## src/rtl/pong_pkg.sv

```systemverilog
// Shared definitions for the pong display drawers (ball and paddles).
// Holds the screen geometry, the RGB565 colour constants, the draw-state
// enumeration used by every sprite drawer, and a helper that tells whether
// a widened (un-wrapped) coordinate lands on the visible screen.
package pong_pkg;

    localparam int unsigned SCREEN_W = 240;
    localparam int unsigned SCREEN_H = 320;

    localparam logic [15:0] RGB565_WHITE = 16'hFFFF;
    localparam logic [15:0] RGB565_BLACK = 16'h0000;

    typedef enum logic [1:0] {
        IDLE  = 2'd0,
        ERASE = 2'd1,
        DRAW  = 2'd2
    } draw_state_e;

    // Coordinates are one bit wider than the screen range so that an
    // origin near the edge plus an offset never wraps back on-screen.
    function automatic logic in_screen(
        input logic [8:0] x,
        input logic [9:0] y,
        input int unsigned w,
        input int unsigned h
    );
        return (x < 9'(w)) && (y < 10'(h));
    endfunction

endpackage

```

## src/rtl/ball_sprite_drawer_if.sv

```systemverilog
// Pixel write port between a sprite drawer and the LCD/framebuffer writer.
// A pixel transfers when pixel_valid && pixel_ready on a rising clock edge.
//   pixel_valid  : drawer -> writer, request to write one pixel
//   pixel_ready  : writer -> drawer, writer accepts this cycle
//   pixel_x      : column 0..239
//   pixel_y      : row 0..319
//   pixel_colour : RGB565 data
interface ball_sprite_drawer_if;

    logic        pixel_valid;
    logic        pixel_ready;
    logic [7:0]  pixel_x;
    logic [8:0]  pixel_y;
    logic [15:0] pixel_colour;

    modport master (
        output pixel_valid,
        output pixel_x,
        output pixel_y,
        output pixel_colour,
        input  pixel_ready
    );

    modport slave (
        input  pixel_valid,
        input  pixel_x,
        input  pixel_y,
        input  pixel_colour,
        output pixel_ready
    );

endinterface

```

## src/rtl/ball_sprite_drawer_rect_scanner.sv

```systemverilog
// Row-major scanner over a SIZE x SIZE rectangle with screen clipping.
// Keeps the (col,row) counter pair of the pixel currently being presented
// and looks one step ahead: given the control for this cycle and the origin
// that will apply next cycle, it produces the screen coordinate of the next
// pixel and whether that pixel is on screen, so the caller can register it.
//   clock, reset     : clock, synchronous active-high reset
//   clear            : next position is (0,0)
//   advance          : step to the next position (col fastest)
//   origin_x/y       : rectangle origin that applies to the next position
//   last             : current position is (SIZE-1, SIZE-1)
//   next_x/next_y    : next screen coordinate (valid when next_in_bounds)
//   next_in_bounds   : next coordinate lies inside the screen
module rect_scanner
    import pong_pkg::*;
#(
    parameter int unsigned SIZE     = 10,
    parameter int unsigned SCREEN_W = pong_pkg::SCREEN_W,
    parameter int unsigned SCREEN_H = pong_pkg::SCREEN_H
) (
    input  logic       clock,
    input  logic       reset,
    input  logic       clear,
    input  logic       advance,
    input  logic [7:0] origin_x,
    input  logic [8:0] origin_y,
    output logic       last,
    output logic [7:0] next_x,
    output logic [8:0] next_y,
    output logic       next_in_bounds
);

    localparam logic [3:0] LAST_IDX = 4'(SIZE - 1);

    logic [3:0] col_r;
    logic [3:0] row_r;
    logic [3:0] col_nxt_s;
    logic [3:0] row_nxt_s;
    logic [8:0] sum_x_s;
    logic [9:0] sum_y_s;

    // Next counter position: clear wins, otherwise step row-major.
    always_comb begin
        col_nxt_s = col_r;
        row_nxt_s = row_r;
        if (clear) begin
            col_nxt_s = 4'd0;
            row_nxt_s = 4'd0;
        end else if (advance) begin
            if (col_r == LAST_IDX) begin
                col_nxt_s = 4'd0;
                if (row_r == LAST_IDX) begin
                    row_nxt_s = 4'd0;
                end else begin
                    row_nxt_s = row_r + 4'd1;
                end
            end else begin
                col_nxt_s = col_r + 4'd1;
                row_nxt_s = row_r;
            end
        end else begin
            col_nxt_s = col_r;
            row_nxt_s = row_r;
        end
    end

    // Counter pair register.
    always_ff @(posedge clock) begin
        if (reset) begin
            col_r <= 4'd0;
            row_r <= 4'd0;
        end else begin
            col_r <= col_nxt_s;
            row_r <= row_nxt_s;
        end
    end

    // Widened sums so an origin near the edge cannot wrap back on-screen.
    assign sum_x_s        = {1'b0, origin_x} + {5'd0, col_nxt_s};
    assign sum_y_s        = {1'b0, origin_y} + {6'd0, row_nxt_s};
    assign next_x         = sum_x_s[7:0];
    assign next_y         = sum_y_s[8:0];
    assign next_in_bounds = in_screen(sum_x_s, sum_y_s, SCREEN_W, SCREEN_H);
    assign last           = (col_r == LAST_IDX) && (row_r == LAST_IDX);

endmodule

```

## src/rtl/ball_sprite_drawer.sv

```systemverilog
// Ball sprite drawer. On each frame tick it samples the ball position and
// rasterises the ball as a SIZE x SIZE square onto the pixel write port,
// first erasing the previously drawn square with the background colour.
// An unchanged position skips the update entirely. Ticks that arrive while
// an update runs collapse into one follow-on update.
//   clock, reset : system clock, synchronous active-high reset
//   frame_tick   : one-cycle redraw request
//   ball_x/y     : top-left corner of the ball
//   pix          : pixel write port (valid/ready, x, y, colour)
//   busy         : high whenever an update is in progress
//   done         : one-cycle pulse after an update finishes (or is skipped)
module ball_sprite_drawer
    import pong_pkg::*;
#(
    parameter int unsigned SIZE      = 10,
    parameter int unsigned SCREEN_W  = pong_pkg::SCREEN_W,
    parameter int unsigned SCREEN_H  = pong_pkg::SCREEN_H,
    parameter logic [15:0] FG_COLOUR = RGB565_WHITE,
    parameter logic [15:0] BG_COLOUR = RGB565_BLACK
) (
    input  logic                        clock,
    input  logic                        reset,
    input  logic                        frame_tick,
    input  logic [7:0]                  ball_x,
    input  logic [8:0]                  ball_y,
    ball_sprite_drawer_if.master        pix,
    output logic                        busy,
    output logic                        done
);

    draw_state_e state_r;
    draw_state_e state_nxt_s;

    logic [7:0]  old_x_r;
    logic [8:0]  old_y_r;
    logic [7:0]  new_x_r;
    logic [8:0]  new_y_r;
    logic        drawn_valid_r;
    logic        pending_r;
    logic        pending_nxt_s;

    logic        pixel_valid_r;
    logic [7:0]  pixel_x_r;
    logic [8:0]  pixel_y_r;
    logic [15:0] pixel_colour_r;
    logic        busy_r;
    logic        done_r;

    logic        start_s;
    logic        slot_done_s;
    logic        clear_s;
    logic        advance_s;
    logic        latch_s;
    logic        commit_s;
    logic        done_nxt_s;
    logic [7:0]  origin_x_s;
    logic [8:0]  origin_y_s;

    logic        last_s;
    logic [7:0]  next_x_s;
    logic [8:0]  next_y_s;
    logic        next_in_bounds_s;

    rect_scanner #(
        .SIZE     (SIZE),
        .SCREEN_W (SCREEN_W),
        .SCREEN_H (SCREEN_H)
    ) u_scanner (
        .clock          (clock),
        .reset          (reset),
        .clear          (clear_s),
        .advance        (advance_s),
        .origin_x       (origin_x_s),
        .origin_y       (origin_y_s),
        .last           (last_s),
        .next_x         (next_x_s),
        .next_y         (next_y_s),
        .next_in_bounds (next_in_bounds_s)
    );

    // A pending tick restarts an update exactly as a fresh tick would.
    assign start_s = frame_tick || pending_r;

    // The current scan slot is finished when its pixel is accepted, or at
    // once when it was off-screen (presented with pixel_valid low).
    assign slot_done_s = !pixel_valid_r || pix.pixel_ready;

    // Next-state, scanner control and origin selection.
    always_comb begin
        state_nxt_s   = state_r;
        pending_nxt_s = pending_r;
        clear_s       = 1'b0;
        advance_s     = 1'b0;
        latch_s       = 1'b0;
        commit_s      = 1'b0;
        done_nxt_s    = 1'b0;
        origin_x_s    = new_x_r;
        origin_y_s    = new_y_r;
        case (state_r)
            IDLE: begin
                if (start_s) begin
                    pending_nxt_s = 1'b0;
                    latch_s       = 1'b1;
                    if (drawn_valid_r && (ball_x == old_x_r) && (ball_y == old_y_r)) begin
                        done_nxt_s = 1'b1;
                    end else if (drawn_valid_r) begin
                        state_nxt_s = ERASE;
                        clear_s     = 1'b1;
                        origin_x_s  = old_x_r;
                        origin_y_s  = old_y_r;
                    end else begin
                        // New coordinates are not latched yet: use the inputs.
                        state_nxt_s = DRAW;
                        clear_s     = 1'b1;
                        origin_x_s  = ball_x;
                        origin_y_s  = ball_y;
                    end
                end else begin
                    state_nxt_s = IDLE;
                end
            end
            ERASE: begin
                pending_nxt_s = pending_r || frame_tick;
                origin_x_s    = old_x_r;
                origin_y_s    = old_y_r;
                if (slot_done_s) begin
                    if (last_s) begin
                        state_nxt_s = DRAW;
                        clear_s     = 1'b1;
                        origin_x_s  = new_x_r;
                        origin_y_s  = new_y_r;
                    end else begin
                        advance_s = 1'b1;
                    end
                end else begin
                    advance_s = 1'b0;
                end
            end
            DRAW: begin
                pending_nxt_s = pending_r || frame_tick;
                if (slot_done_s) begin
                    if (last_s) begin
                        state_nxt_s = IDLE;
                        commit_s    = 1'b1;
                        done_nxt_s  = 1'b1;
                    end else begin
                        advance_s = 1'b1;
                    end
                end else begin
                    advance_s = 1'b0;
                end
            end
            default: begin
                state_nxt_s = IDLE;
            end
        endcase
    end

    // Control state, position history and registered pixel outputs.
    always_ff @(posedge clock) begin
        if (reset) begin
            state_r        <= IDLE;
            pending_r      <= 1'b0;
            drawn_valid_r  <= 1'b0;
            old_x_r        <= 8'd0;
            old_y_r        <= 9'd0;
            new_x_r        <= 8'd0;
            new_y_r        <= 9'd0;
            pixel_valid_r  <= 1'b0;
            pixel_x_r      <= 8'd0;
            pixel_y_r      <= 9'd0;
            pixel_colour_r <= 16'd0;
            busy_r         <= 1'b0;
            done_r         <= 1'b0;
        end else begin
            state_r   <= state_nxt_s;
            pending_r <= pending_nxt_s;
            done_r    <= done_nxt_s;
            busy_r    <= (state_nxt_s != IDLE);
            if (latch_s) begin
                new_x_r <= ball_x;
                new_y_r <= ball_y;
            end
            if (commit_s) begin
                old_x_r       <= new_x_r;
                old_y_r       <= new_y_r;
                drawn_valid_r <= 1'b1;
            end
            // While stalled the scanner inputs are unchanged, so the
            // presented pixel is simply re-registered with the same value.
            pixel_valid_r <= (state_nxt_s != IDLE) && next_in_bounds_s;
            if (state_nxt_s != IDLE) begin
                pixel_x_r      <= next_x_s;
                pixel_y_r      <= next_y_s;
                pixel_colour_r <= (state_nxt_s == ERASE) ? BG_COLOUR : FG_COLOUR;
            end
        end
    end

    assign pix.pixel_valid  = pixel_valid_r;
    assign pix.pixel_x      = pixel_x_r;
    assign pix.pixel_y      = pixel_y_r;
    assign pix.pixel_colour = pixel_colour_r;
    assign busy             = busy_r;
    assign done             = done_r;

endmodule

```

## src/flat_wrapper.sv

```systemverilog
// flat-port wrapper written by rule: the top's interface ports become plain ports
module ball_sprite_drawer_flat import pong_pkg::*;
#(
    parameter int unsigned SIZE      = 10,
    parameter int unsigned SCREEN_W  = pong_pkg::SCREEN_W,
    parameter int unsigned SCREEN_H  = pong_pkg::SCREEN_H,
    parameter logic [15:0] FG_COLOUR = RGB565_WHITE,
    parameter logic [15:0] BG_COLOUR = RGB565_BLACK
)
  (clock, reset, frame_tick, ball_x, ball_y, busy, done, pix_pixel_valid, pix_pixel_x, pix_pixel_y, pix_pixel_colour, pix_pixel_ready);
  ball_sprite_drawer_if pix_i ();
  input  logic clock;
  input  logic reset;
  input  logic frame_tick;
  input  logic [7:0] ball_x;
  input  logic [8:0] ball_y;
  output logic busy;
  output logic done;
  output wire logic [$bits(pix_i.pixel_valid)-1:0] pix_pixel_valid;
  output wire logic [$bits(pix_i.pixel_x)-1:0] pix_pixel_x;
  output wire logic [$bits(pix_i.pixel_y)-1:0] pix_pixel_y;
  output wire logic [$bits(pix_i.pixel_colour)-1:0] pix_pixel_colour;
  input wire logic [$bits(pix_i.pixel_ready)-1:0] pix_pixel_ready;
  assign pix_pixel_valid = pix_i.pixel_valid;
  assign pix_pixel_x = pix_i.pixel_x;
  assign pix_pixel_y = pix_i.pixel_y;
  assign pix_pixel_colour = pix_i.pixel_colour;
  assign pix_i.pixel_ready = pix_pixel_ready;
  ball_sprite_drawer #(.SIZE(SIZE), .SCREEN_W(SCREEN_W), .SCREEN_H(SCREEN_H), .FG_COLOUR(FG_COLOUR), .BG_COLOUR(BG_COLOUR)) u_core (.clock(clock), .reset(reset), .frame_tick(frame_tick), .ball_x(ball_x), .ball_y(ball_y), .pix(pix_i), .busy(busy), .done(done));
endmodule
```

## config.mk

```make
export PLATFORM = asap7
export DESIGN_NAME = ball_sprite_drawer_flat
export DESIGN_NICKNAME = d
export VERILOG_FILES = /design/src/rtl/pong_pkg.sv /design/src/rtl/ball_sprite_drawer_if.sv /design/src/rtl/ball_sprite_drawer_rect_scanner.sv /design/src/rtl/ball_sprite_drawer.sv /design/src/flat_wrapper.sv
export SDC_FILE = /design/constraint.sdc
export NUM_CORES = 1
export LEC_CHECK = 0
export BUFFER_PORTS_ARGS = -buffer_cell BUFx2_ASAP7_75t_R
export CORE_UTILIZATION = 59
export CORNER = BC
export CTS_CLUSTER_SIZE = 16
export DETAILED_ROUTE_END_ITERATION = 8
export PLACE_DENSITY = 0.82
export SLEW_MARGIN = 20
export SYNTH_ARGS = -nofsm -noshare
export SYNTH_HDL_FRONTEND = slang
export SYNTH_SLANG_ARGS = --single-unit
```

## constraint.sdc

```tcl
# times in ps, capacitances in fF
create_clock -name clock -period 610 [get_ports clock]
set_clock_uncertainty 15 [all_clocks]
set_input_delay 152.5 -clock clock [delete_from_list [all_inputs] [get_ports clock]]
set_output_delay 152.5 -clock clock [all_outputs]
set_load 1 [all_outputs]
```

### Yosys cells after proc, flatten, opt, wreduce, memory -nomap -nowiden

Index checks and enable logic that the tools add are counted.
W data, S select, Z words.

* logic and storage cells: 86
* register bits after elaboration: 82
* output and inout bits: 36
* input bits: 21

* reductions and logical operators: 13
* equality and inequality tests: 8
* $add $sub $neg: 4
* multiplexer cells: 44
* magnitude comparators: 2

Operator list (number)
* $mux W9: 5
* $mux W8: 5
* $mux W4: 7
* $pmux W9 S2: 1
* $mux W16: 1
* $pmux W8 S2: 1
* $mux W2: 7
* $mux W1: 13
* $add A9 B4 Y10: 1
* $lt A10 B9 Y1 const B: 1
* $add A8 B4 Y9: 1
* $eq A9 B9 Y1: 1
* $lt A9 B8 Y1 const B: 1
* $add A4 B1 Y4 const B: 2
* $eq A4 B4 Y1 const B: 2
* $eq A8 B8 Y1: 1
* $pmux W1 S2: 3
* $pmux W2 S3: 1
* $logic_and A1 B1 Y1: 5
* $eq A2 B1 Y1 const B: 2
* $reduce_bool A2 Y1: 2
* $eq A2 B2 Y1 const B: 1
* $logic_not A2 Y1: 1
* $logic_or A1 B1 Y1: 2
* 4 further kinds: 4

### Logic depth before layout (Yosys ltp)

Gate-level depths: netlist of run 1.

* depth in word-level cells: 11
* gate-level depth with buffers: 19
* gate-level depth less buffers: 15

### Modules after synthesis

From an unflattened synthesis of run 1, not the netlist that was laid out.

* cells, all modules: 519
* area total of the unflattened synthesis: 63.117 um^2

By module, submodules not included
* ball_sprite_drawer: area an instance 49.105 um^2, cells an instance 397, instances 1
* rect_scanner: area an instance 14.011 um^2, cells an instance 122, instances 1

### Worst setup path before layout of run 1

No wires, ideal clock.

* path kind: in2reg
* start: input port ball_y[1]
* end: register u_core.pixel_x_r[7], in the netlist u_core.pix.pixel_x[7]
* slack: 107.8 ps
* path buffers: 2
* arrival time: 477.1 ps
* cell stages on the path: 17
* data required time: 584.9 ps
* cells stage by stage: XOR2x2 -> AND4x2 -> AND4x2 -> AO21x1 -> BUFx6f -> AND2x4 -> OA222x2 -> INVx1 -> FAx1 -> INVx1 -> AO21x1 -> OA31x2 -> AO32x1 -> BUFx6f -> AND3x2 -> XNOR2x1 -> OA211x2

* cells in the longest elaborated chain, start to end: 7

RTL lines
* start: declaration: RTL line flat_wrapper.sv:16 `input logic [8:0] ball_y;`
* $eq A9 B9 Y1 *: RTL line ball_sprite_drawer.sv:104 `if (drawn_valid_r && (ball_x == old_x_r) && (ball_y == old_y_r)) begin`
* $logic_and A1 B1 Y1 *: RTL line ball_sprite_drawer.sv:104
* $mux W1: RTL line ball_sprite_drawer.sv:104
* $mux W1: RTL line ball_sprite_drawer.sv:101 `if (start_s) begin`
* $pmux W1 S2: RTL line ball_sprite_drawer.sv:99 `case (state_r)`
* $mux W4: RTL line ball_sprite_drawer_rect_scanner.sv:45 `if (clear) begin`
* $add A8 B4 Y9: RTL line ball_sprite_drawer_rect_scanner.sv:78 `assign sum_x_s = {1'b0, origin_x} + {5'd0, col_nxt_s};`
* end signal: assignment: RTL line ball_sprite_drawer.sv:193 `pixel_x_r <= next_x_s;`
* end: declaration: RTL line ball_sprite_drawer.sv:43 `logic [7:0] pixel_x_r;`

Every way passes the cells marked *; elsewhere a longest branch is shown, timed or not.
A chain may end at the register's enable or synchronous reset.

### Worst setup path after layout of run 1

* start: input port ball_x[4]
* end: register u_core.pixel_x_r[5], in the netlist u_core.pix.pixel_x[5]

* cells in the longest elaborated chain, start to end: 8

RTL lines
* start: declaration: RTL line flat_wrapper.sv:15 `input logic [7:0] ball_x;`
* $eq A8 B8 Y1: RTL line ball_sprite_drawer.sv:104
* $logic_and A1 B1 Y1 (2 in series): RTL line ball_sprite_drawer.sv:104
* $mux W1: RTL line ball_sprite_drawer.sv:104
* $mux W1: RTL line ball_sprite_drawer.sv:101
* $pmux W1 S2: RTL line ball_sprite_drawer.sv:99
* $mux W4: RTL line ball_sprite_drawer_rect_scanner.sv:45
* $add A8 B4 Y9: RTL line ball_sprite_drawer_rect_scanner.sv:78

Parallel ways exist; a longest one is shown, timed or not.

==> reports/qor.csv, run 1 <==
metric;value;unit
tightest_slew;241;ps
drcViolationCount;0;
hold_viol;0;
grt_max_degree;54;
grt_overflow_total;0;
ys_seq_area_frac;0.320;
die_x;12.2;um
syn_to_final_growth;7.50;%
cp_top_family;compound AO/OA/AOI/OAI gates;
postCtsSetupBuffers;0;
async_flop_share;0;
cts_root_buf;BUFx2;
syn_inst;489;
cpPeakStageDelay;36;ps
crit_fanout;10;
mostFrequentLayoutCell;INVx1;
yosysTopAreaCellShare;0.320;
ys.flop_type;DFFHQNx1;
initial_core_util;0.605;
clk_pin_slew;23;ps
vdd_drop_max;1670;uV
drtPass1Iterations;4;
setup_viol;0;
post-place-ws;65.7;ps
grt_pass1_vias;4041;
cts_hold_buf;0;
rsz0062_at_grt;no;
fin_crit;493;ps
port_buffers;56;
tritoncts;built;
cap_violations;0;
dpl-instance-area;64.2;um^2
reg2reg_slack;172;ps
final_cell_mix;INVx1 (75), DFFHQNx1 (67), BUFx2 (66);
synth_nets;512;
relSlewSlack;0.246;
routed_wl;1.18;mm
dp_cells;583;
ant_nets;0;
detail_route.iter0.violations;161;
rows;37;
final_nets;543;
grt_pass1_wl;1.89;mm
yosysWarnings;1;
critical_path_arrival;515;ps
status;complete, no violations;
gr-usage-all-layers;0.0989;
fin_crit_sh;0.808;
fmax;2030;MHz
via_per_inst;7.20;
fin_util;0.651;
start_kind;primary input;
clk_latency;47;ps
syn_area;61.1;um^2
worst-path-buf-inv;3;
dr_wl_m3;583;um
routedWlPerCell;1.97;um
route.vias.total;4312;
tns;0;ps
drv_slew;0;
cts.path.max_buffers;2;
ys_ff_latch;67;
core_area;101;um^2
synth_top_area_cell;DFFHQNx1;
ioPinCount;57;
htreeDepth;3;
ys_types;51;
die_area;148;um^2
cp.required;632;ps
final_cells;599;
clock-sinks;67;
antenna_cells;0;
worstSetupEndpointType;flip-flop;
min-delay-path-class;reg -> reg;
cts_inserted_buffers;9;
m4WireLength;132;um
p_leak;41.4;nW
powerDensity;5950;nW/um^2
fin_area;65.6;um^2
die_h;12.2;um
syn_area_per_cell;0.125;um^2
worst-setup-path-type;in -> reg;
synth_area_leaders;DFFHQNx1 (32%), OA211x2 (8.4%), NAND2x1 (8.2%), INVx1 (5.4%), XNOR2x2 (3.4%);
top_layer;M5;
slowest_stage;AO32x1;
gp_congestion;0.599;
setup_ws;117;ps
dp_hpwl;927;um
crit_chain;BUFx2 > XOR2x2 > AND4x1 > AND5x2 > AO21x1 > AND2x4 > OA222x2 > INVx1 > FAx1 > INVx1 > AO21x1 > OA31x2 > AO32x1 > NAND2x1 > AND3x1 > OA21x2;
final_layout_size_suffix_gt1_frac;0.415;
wl_m2;437;um
ctsResizeCount;0;
final timing paths:
| path | to | cells after the start | start |
|---|---|---|---|
| max | u_core.pix.pixel_x[5] | 16 | ball_x[4] |
| min | u_core.pix.pixel_colour[14] | 1 | u_core.pix.pixel_colour[14] |
| max reg2reg | u_core.pix.pixel_x[7] | 15 | u_core.state_r[0] |
| min reg2reg | u_core.pix.pixel_colour[14] | 1 | u_core.pix.pixel_colour[14] |
cell usage after synthesis (2+ instances only):
master / count
AND2x2: 23
AND3x1: 18
AND4x1: 5
AND4x2: 4
AND5x1: 3
AND5x2: 2
AO21x1: 22
AO21x2: 2
AO221x1: 2
AO222x2: 3
AO32x1: 6
AOI21x1: 11
AOI22x1: 4
BUFx2: 28
BUFx3: 4
BUFx6f: 3
BUFx8: 2
DFFHQNx1: 67
FAx1: 2
INVx1: 75
MAJx2: 4
NAND2x1: 57
NAND3x1: 2
NOR2x1: 14
OA211x2: 44
OA21x2: 7
OA222x2: 9
OA22x2: 2
OA33x2: 2
OAI21x1: 2
OR2x2: 9
OR3x1: 8
XNOR2x2: 13
XOR2x2: 13
worst reg2reg max path: stages (launching register included):
cell and delay [ps]:
DFFHQNx1 59, NAND2x1 22, AO21x1 46, AO31x2 33, OA211x2 42, NAND2x1 15, AO21x1 21, INVx1 13
FAx1 20, INVx1 15, AO21x1 14, OA31x2 20, AO32x1 32, AND3x2 29, XNOR2x1 16, OA211x2 19
cell families (layout without fill, tap and decap cells):
kind of cell,after synthesis,after routing,synth area share
AO/OA/AOI/OAI,124,124,0.249
XOR/XNOR,28,28,0.0740
adder cells (fa/ha/maj),6,6,0.0153
buffers and inverters,112,148,0.106
flip-flops,67,67,0.320
AND/OR/NAND/NOR,152,152,0.236
per-layer routing:
layer,up-vias,track usage
M7,-,0
M6,0,0
M5,0,0.0274
M4,31,0.0307
M3,257,0.202
M2,2295,0.222
M1,1729,-
through the flow:
| step | total power [mW] | hold WS (ps) |
|---|---|---|
| finish | 0.390 | 27.4 |
| global route | 0.401 | 30.3 |
| CTS | 0.391 | 27.4 |
| detailed placement | 0.292 | 26.8 |
| global placement | 0.291 | 26.7 |
| floorplan | 0.275 | 24.2 |
report_power, final:
group | internal (mW) | leakage (nW) | switching (mW)
sequential | 0.179 | 10.9 | 0.00748
clock | 0.0451 | 0.957 | 0.0597
combinational | 0.0488 | 29.5 | 0.0499
cell type report:
cell class,instances,area (um^2)
Sequential cell,67,19.5
Inverter,75,3.28
Fill cell,563,35.2
Clock buffer,16,1.43
Multi-Input combinational cell,310,35.1
Timing Repair Buffer,57,4.17
Tap cell,74,2.16
flip-flops by register name, indices dropped and copies added, names as in the netlist, 2 cells and up:
name                    flops
u_core.u_scanner.col_r      4
u_core.u_scanner.row_r      4
u_core.old_y_r              9
u_core.pix.pixel_y          9
u_core.old_x_r              8
u_core.pix.pixel_x          8
u_core.state_r              2
u_core.new_y_r              9
u_core.new_x_r              8
Note: power is estimated with default switching activity, not from simulation.
==> run 2: changes to the inputs <==
==> constraint.sdc (replaced) <==
# times in ps, capacitances in fF
create_clock -name clock -period 507 [get_ports clock]
set_clock_uncertainty 15 [all_clocks]
set_input_delay 126.75 -clock clock [delete_from_list [all_inputs] [get_ports clock]]
set_output_delay 126.75 -clock clock [all_outputs]
set_load 1 [all_outputs]
==> reports/qor.csv, run 2 (synthesized netlist as in run 1, its figures left out) <==
metric;value;unit;change
status;complete, no violations;;
dp_hpwl;945;um;+2.0%
slowest_stage;AO32x1;;
rsz0062_at_grt;no;;
r2r_start;u_core.u_scanner.col_r[3];;
via_per_inst;7.30;;+1.5%
cpPeakStageDelay;35;ps;about the same
cts_inserted_buffers;9;;unchanged
ioPinCount;57;;unchanged
route.vias.total;4448;;+3.2%
fin_area;66.6;um^2;+1.5%
pwr-share-clk;0.272;;+0.004
syn_to_final_growth;9.15;%;
cp_top_family;compound AO/OA/AOI/OAI gates;;
dp_cells;593;;+1.7%
tns;0;ps;unchanged
vdd_drop_max;2660;uV;+59%
clock-sinks;67;;unchanged
mostFrequentLayoutCell;INVx1;;
cts_hold_buf;0;;unchanged
worstSetupEndpointType;flip-flop;;
port_buffers;56;;unchanged
worst-setup-path-type;in -> reg;;
cts.path.max_buffers;2;;unchanged
grt_max_degree;31;;-43%
rows;37;;unchanged
postCtsSetupBuffers;0;;unchanged
cts_root_buf;BUFx2;;
powerDensity;7160;nW/um^2;+20%
crit_fanout;6;;-4
antenna_cells;0;;unchanged
setup_viol;0;;unchanged
drv_slew;0;;unchanged
seqPwrFrac;0.471;;-0.008
final_nets;553;;+1.8%
routedWlPerCell;1.96;um;-0.56%
clk_pin_slew;24;ps;about the same
gr-usage-all-layers;0.0996;;+0.000684
detail_route.iter0.violations;97;;-40%
initial_core_util;0.605;;unchanged
die_x;12.2;um;unchanged
fmax;2240;MHz;
dpl-instance-area;65.1;um^2;+1.5%
ant_nets;0;;unchanged
startpoint;ball_x[4];;
critical_path_arrival;468;ps;-47 ps
pwr-share-comb;0.257;;+0.004
die_h;12.2;um;unchanged
routed_wl;1.19;mm;+1.1%
fin_crit_sh;0.880;;
p_sw_frac;0.293;;-0.00705
grt_pass1_vias;4056;;+0.37%
min_from;u_core.pix.pixel_colour[14];;
grt_pass1_wl;1.91;mm;+1.1%
gp_congestion;0.621;;+3.7%
start_kind;primary input;;
htreeDepth;3;;unchanged
hold_viol;0;;unchanged
crit_chain;BUFx2 > XOR2x2 > AND4x1 > AND5x2 > AO21x1 > AND2x4 > OA222x2 > INVx1 > FAx1 > INVx1 > AO21x1 > OA31x2 > AO32x1 > NAND2x1 > AND3x1 > OA21x2;;
p_switching;0.140;mW;+19%
clk_latency;46;ps;-2 ps
p_leak;42.5;nW;+2.7%
internal_power;0.337;mW;+23%
final_cell_mix;INVx1 (75), BUFx2 (67), DFFHQNx1 (67);;
cp.required;529;ps;-103 ps
final_layout_size_suffix_gt1_frac;0.426;;+0.0109
fin_crit;446;ps;
min-delay-path-class;reg -> reg;;
drcViolationCount;0;;unchanged
tritoncts;built;;
post-place-ws;10.8;ps;-54.9 ps
setup_ws;61.1;ps;-55.9 ps
grt_overflow_total;0;;unchanged
worst-path-buf-inv;3;;unchanged
relSlewSlack;0.480;;+0.234
ctsResizeCount;0;;unchanged
core_area;101;um^2;unchanged
die_area;148;um^2;unchanged
cap_violations;0;;unchanged
final_cells;609;;+1.7%
drtPass1Iterations;3;;-1
tightest_slew;167;ps;-74.8 ps
==> run 2: cell types whose count changed in the layout (fill, tap and decap cells not counted) <==
| cell | before | now |
|---|---|---|
| BUFx4f | 6 | 4 |
| BUFx3 | 1 | 10 |
| BUFx2 | 66 | 67 |
| BUFx12 | 0 | 1 |
| BUFx6f | 0 | 1 |
==> run 2: metrics by stage <==
step / hold WS [ps] / total power, mW / util
after floorplan: 24.2 / 0.331 / -
after global placement: 27.1 / 0.353 / 0.646
after detailed placement: 27.7 / 0.355 / 0.646
after CTS: 28.7 / 0.478 / 0.661
after global routing: 31.0 / 0.491 / 0.661
final: 28.9 / 0.477 / 0.661
==> run 2: power groups by stage <==
stage | sequential [mW] | combinational [mW] | clock [mW]
after floorplan | 0.231 | 0.0998 | 0
after global placement | 0.233 | 0.121 | 0
after detailed placement | 0.233 | 0.122 | 0
after CTS | 0.225 | 0.123 | 0.131
after global routing | 0.226 | 0.128 | 0.137
final | 0.225 | 0.122 | 0.130
==> run 2: cell type report <==
class	instances	area (um^2)
Sequential cell	67	19.5
Clock buffer	16	1.50
Inverter	75	3.28
Timing Repair Buffer	67	5.10
Fill cell	537	34.2
Tap cell	74	2.16
Multi-Input combinational cell	310	35.1
==> run 2: path summary, 6_finish.rpt <==
check,endpoint,slack (ps),cells past startpoint
worst max register to register,u_core.pix.pixel_x[5],98,16
worst min-delay path,u_core.pix.pixel_colour[14],29,1
worst min register to register,u_core.pix.pixel_colour[14],29,1
worst max-delay path,u_core.pix.pixel_x[5],61,16
==> run 2: per-layer routing <==
layer  routed length (um)  GRT usage  up-vias  share of wire
M1                      -          -     1749              -
M4                    144     0.0310       27           0.12
M2                    436      0.225     2392           0.37
M5                     20     0.0207        0          0.017
M3                    591      0.207      280           0.49
M6                      0          0        0              0
M7                      0          0        -              0
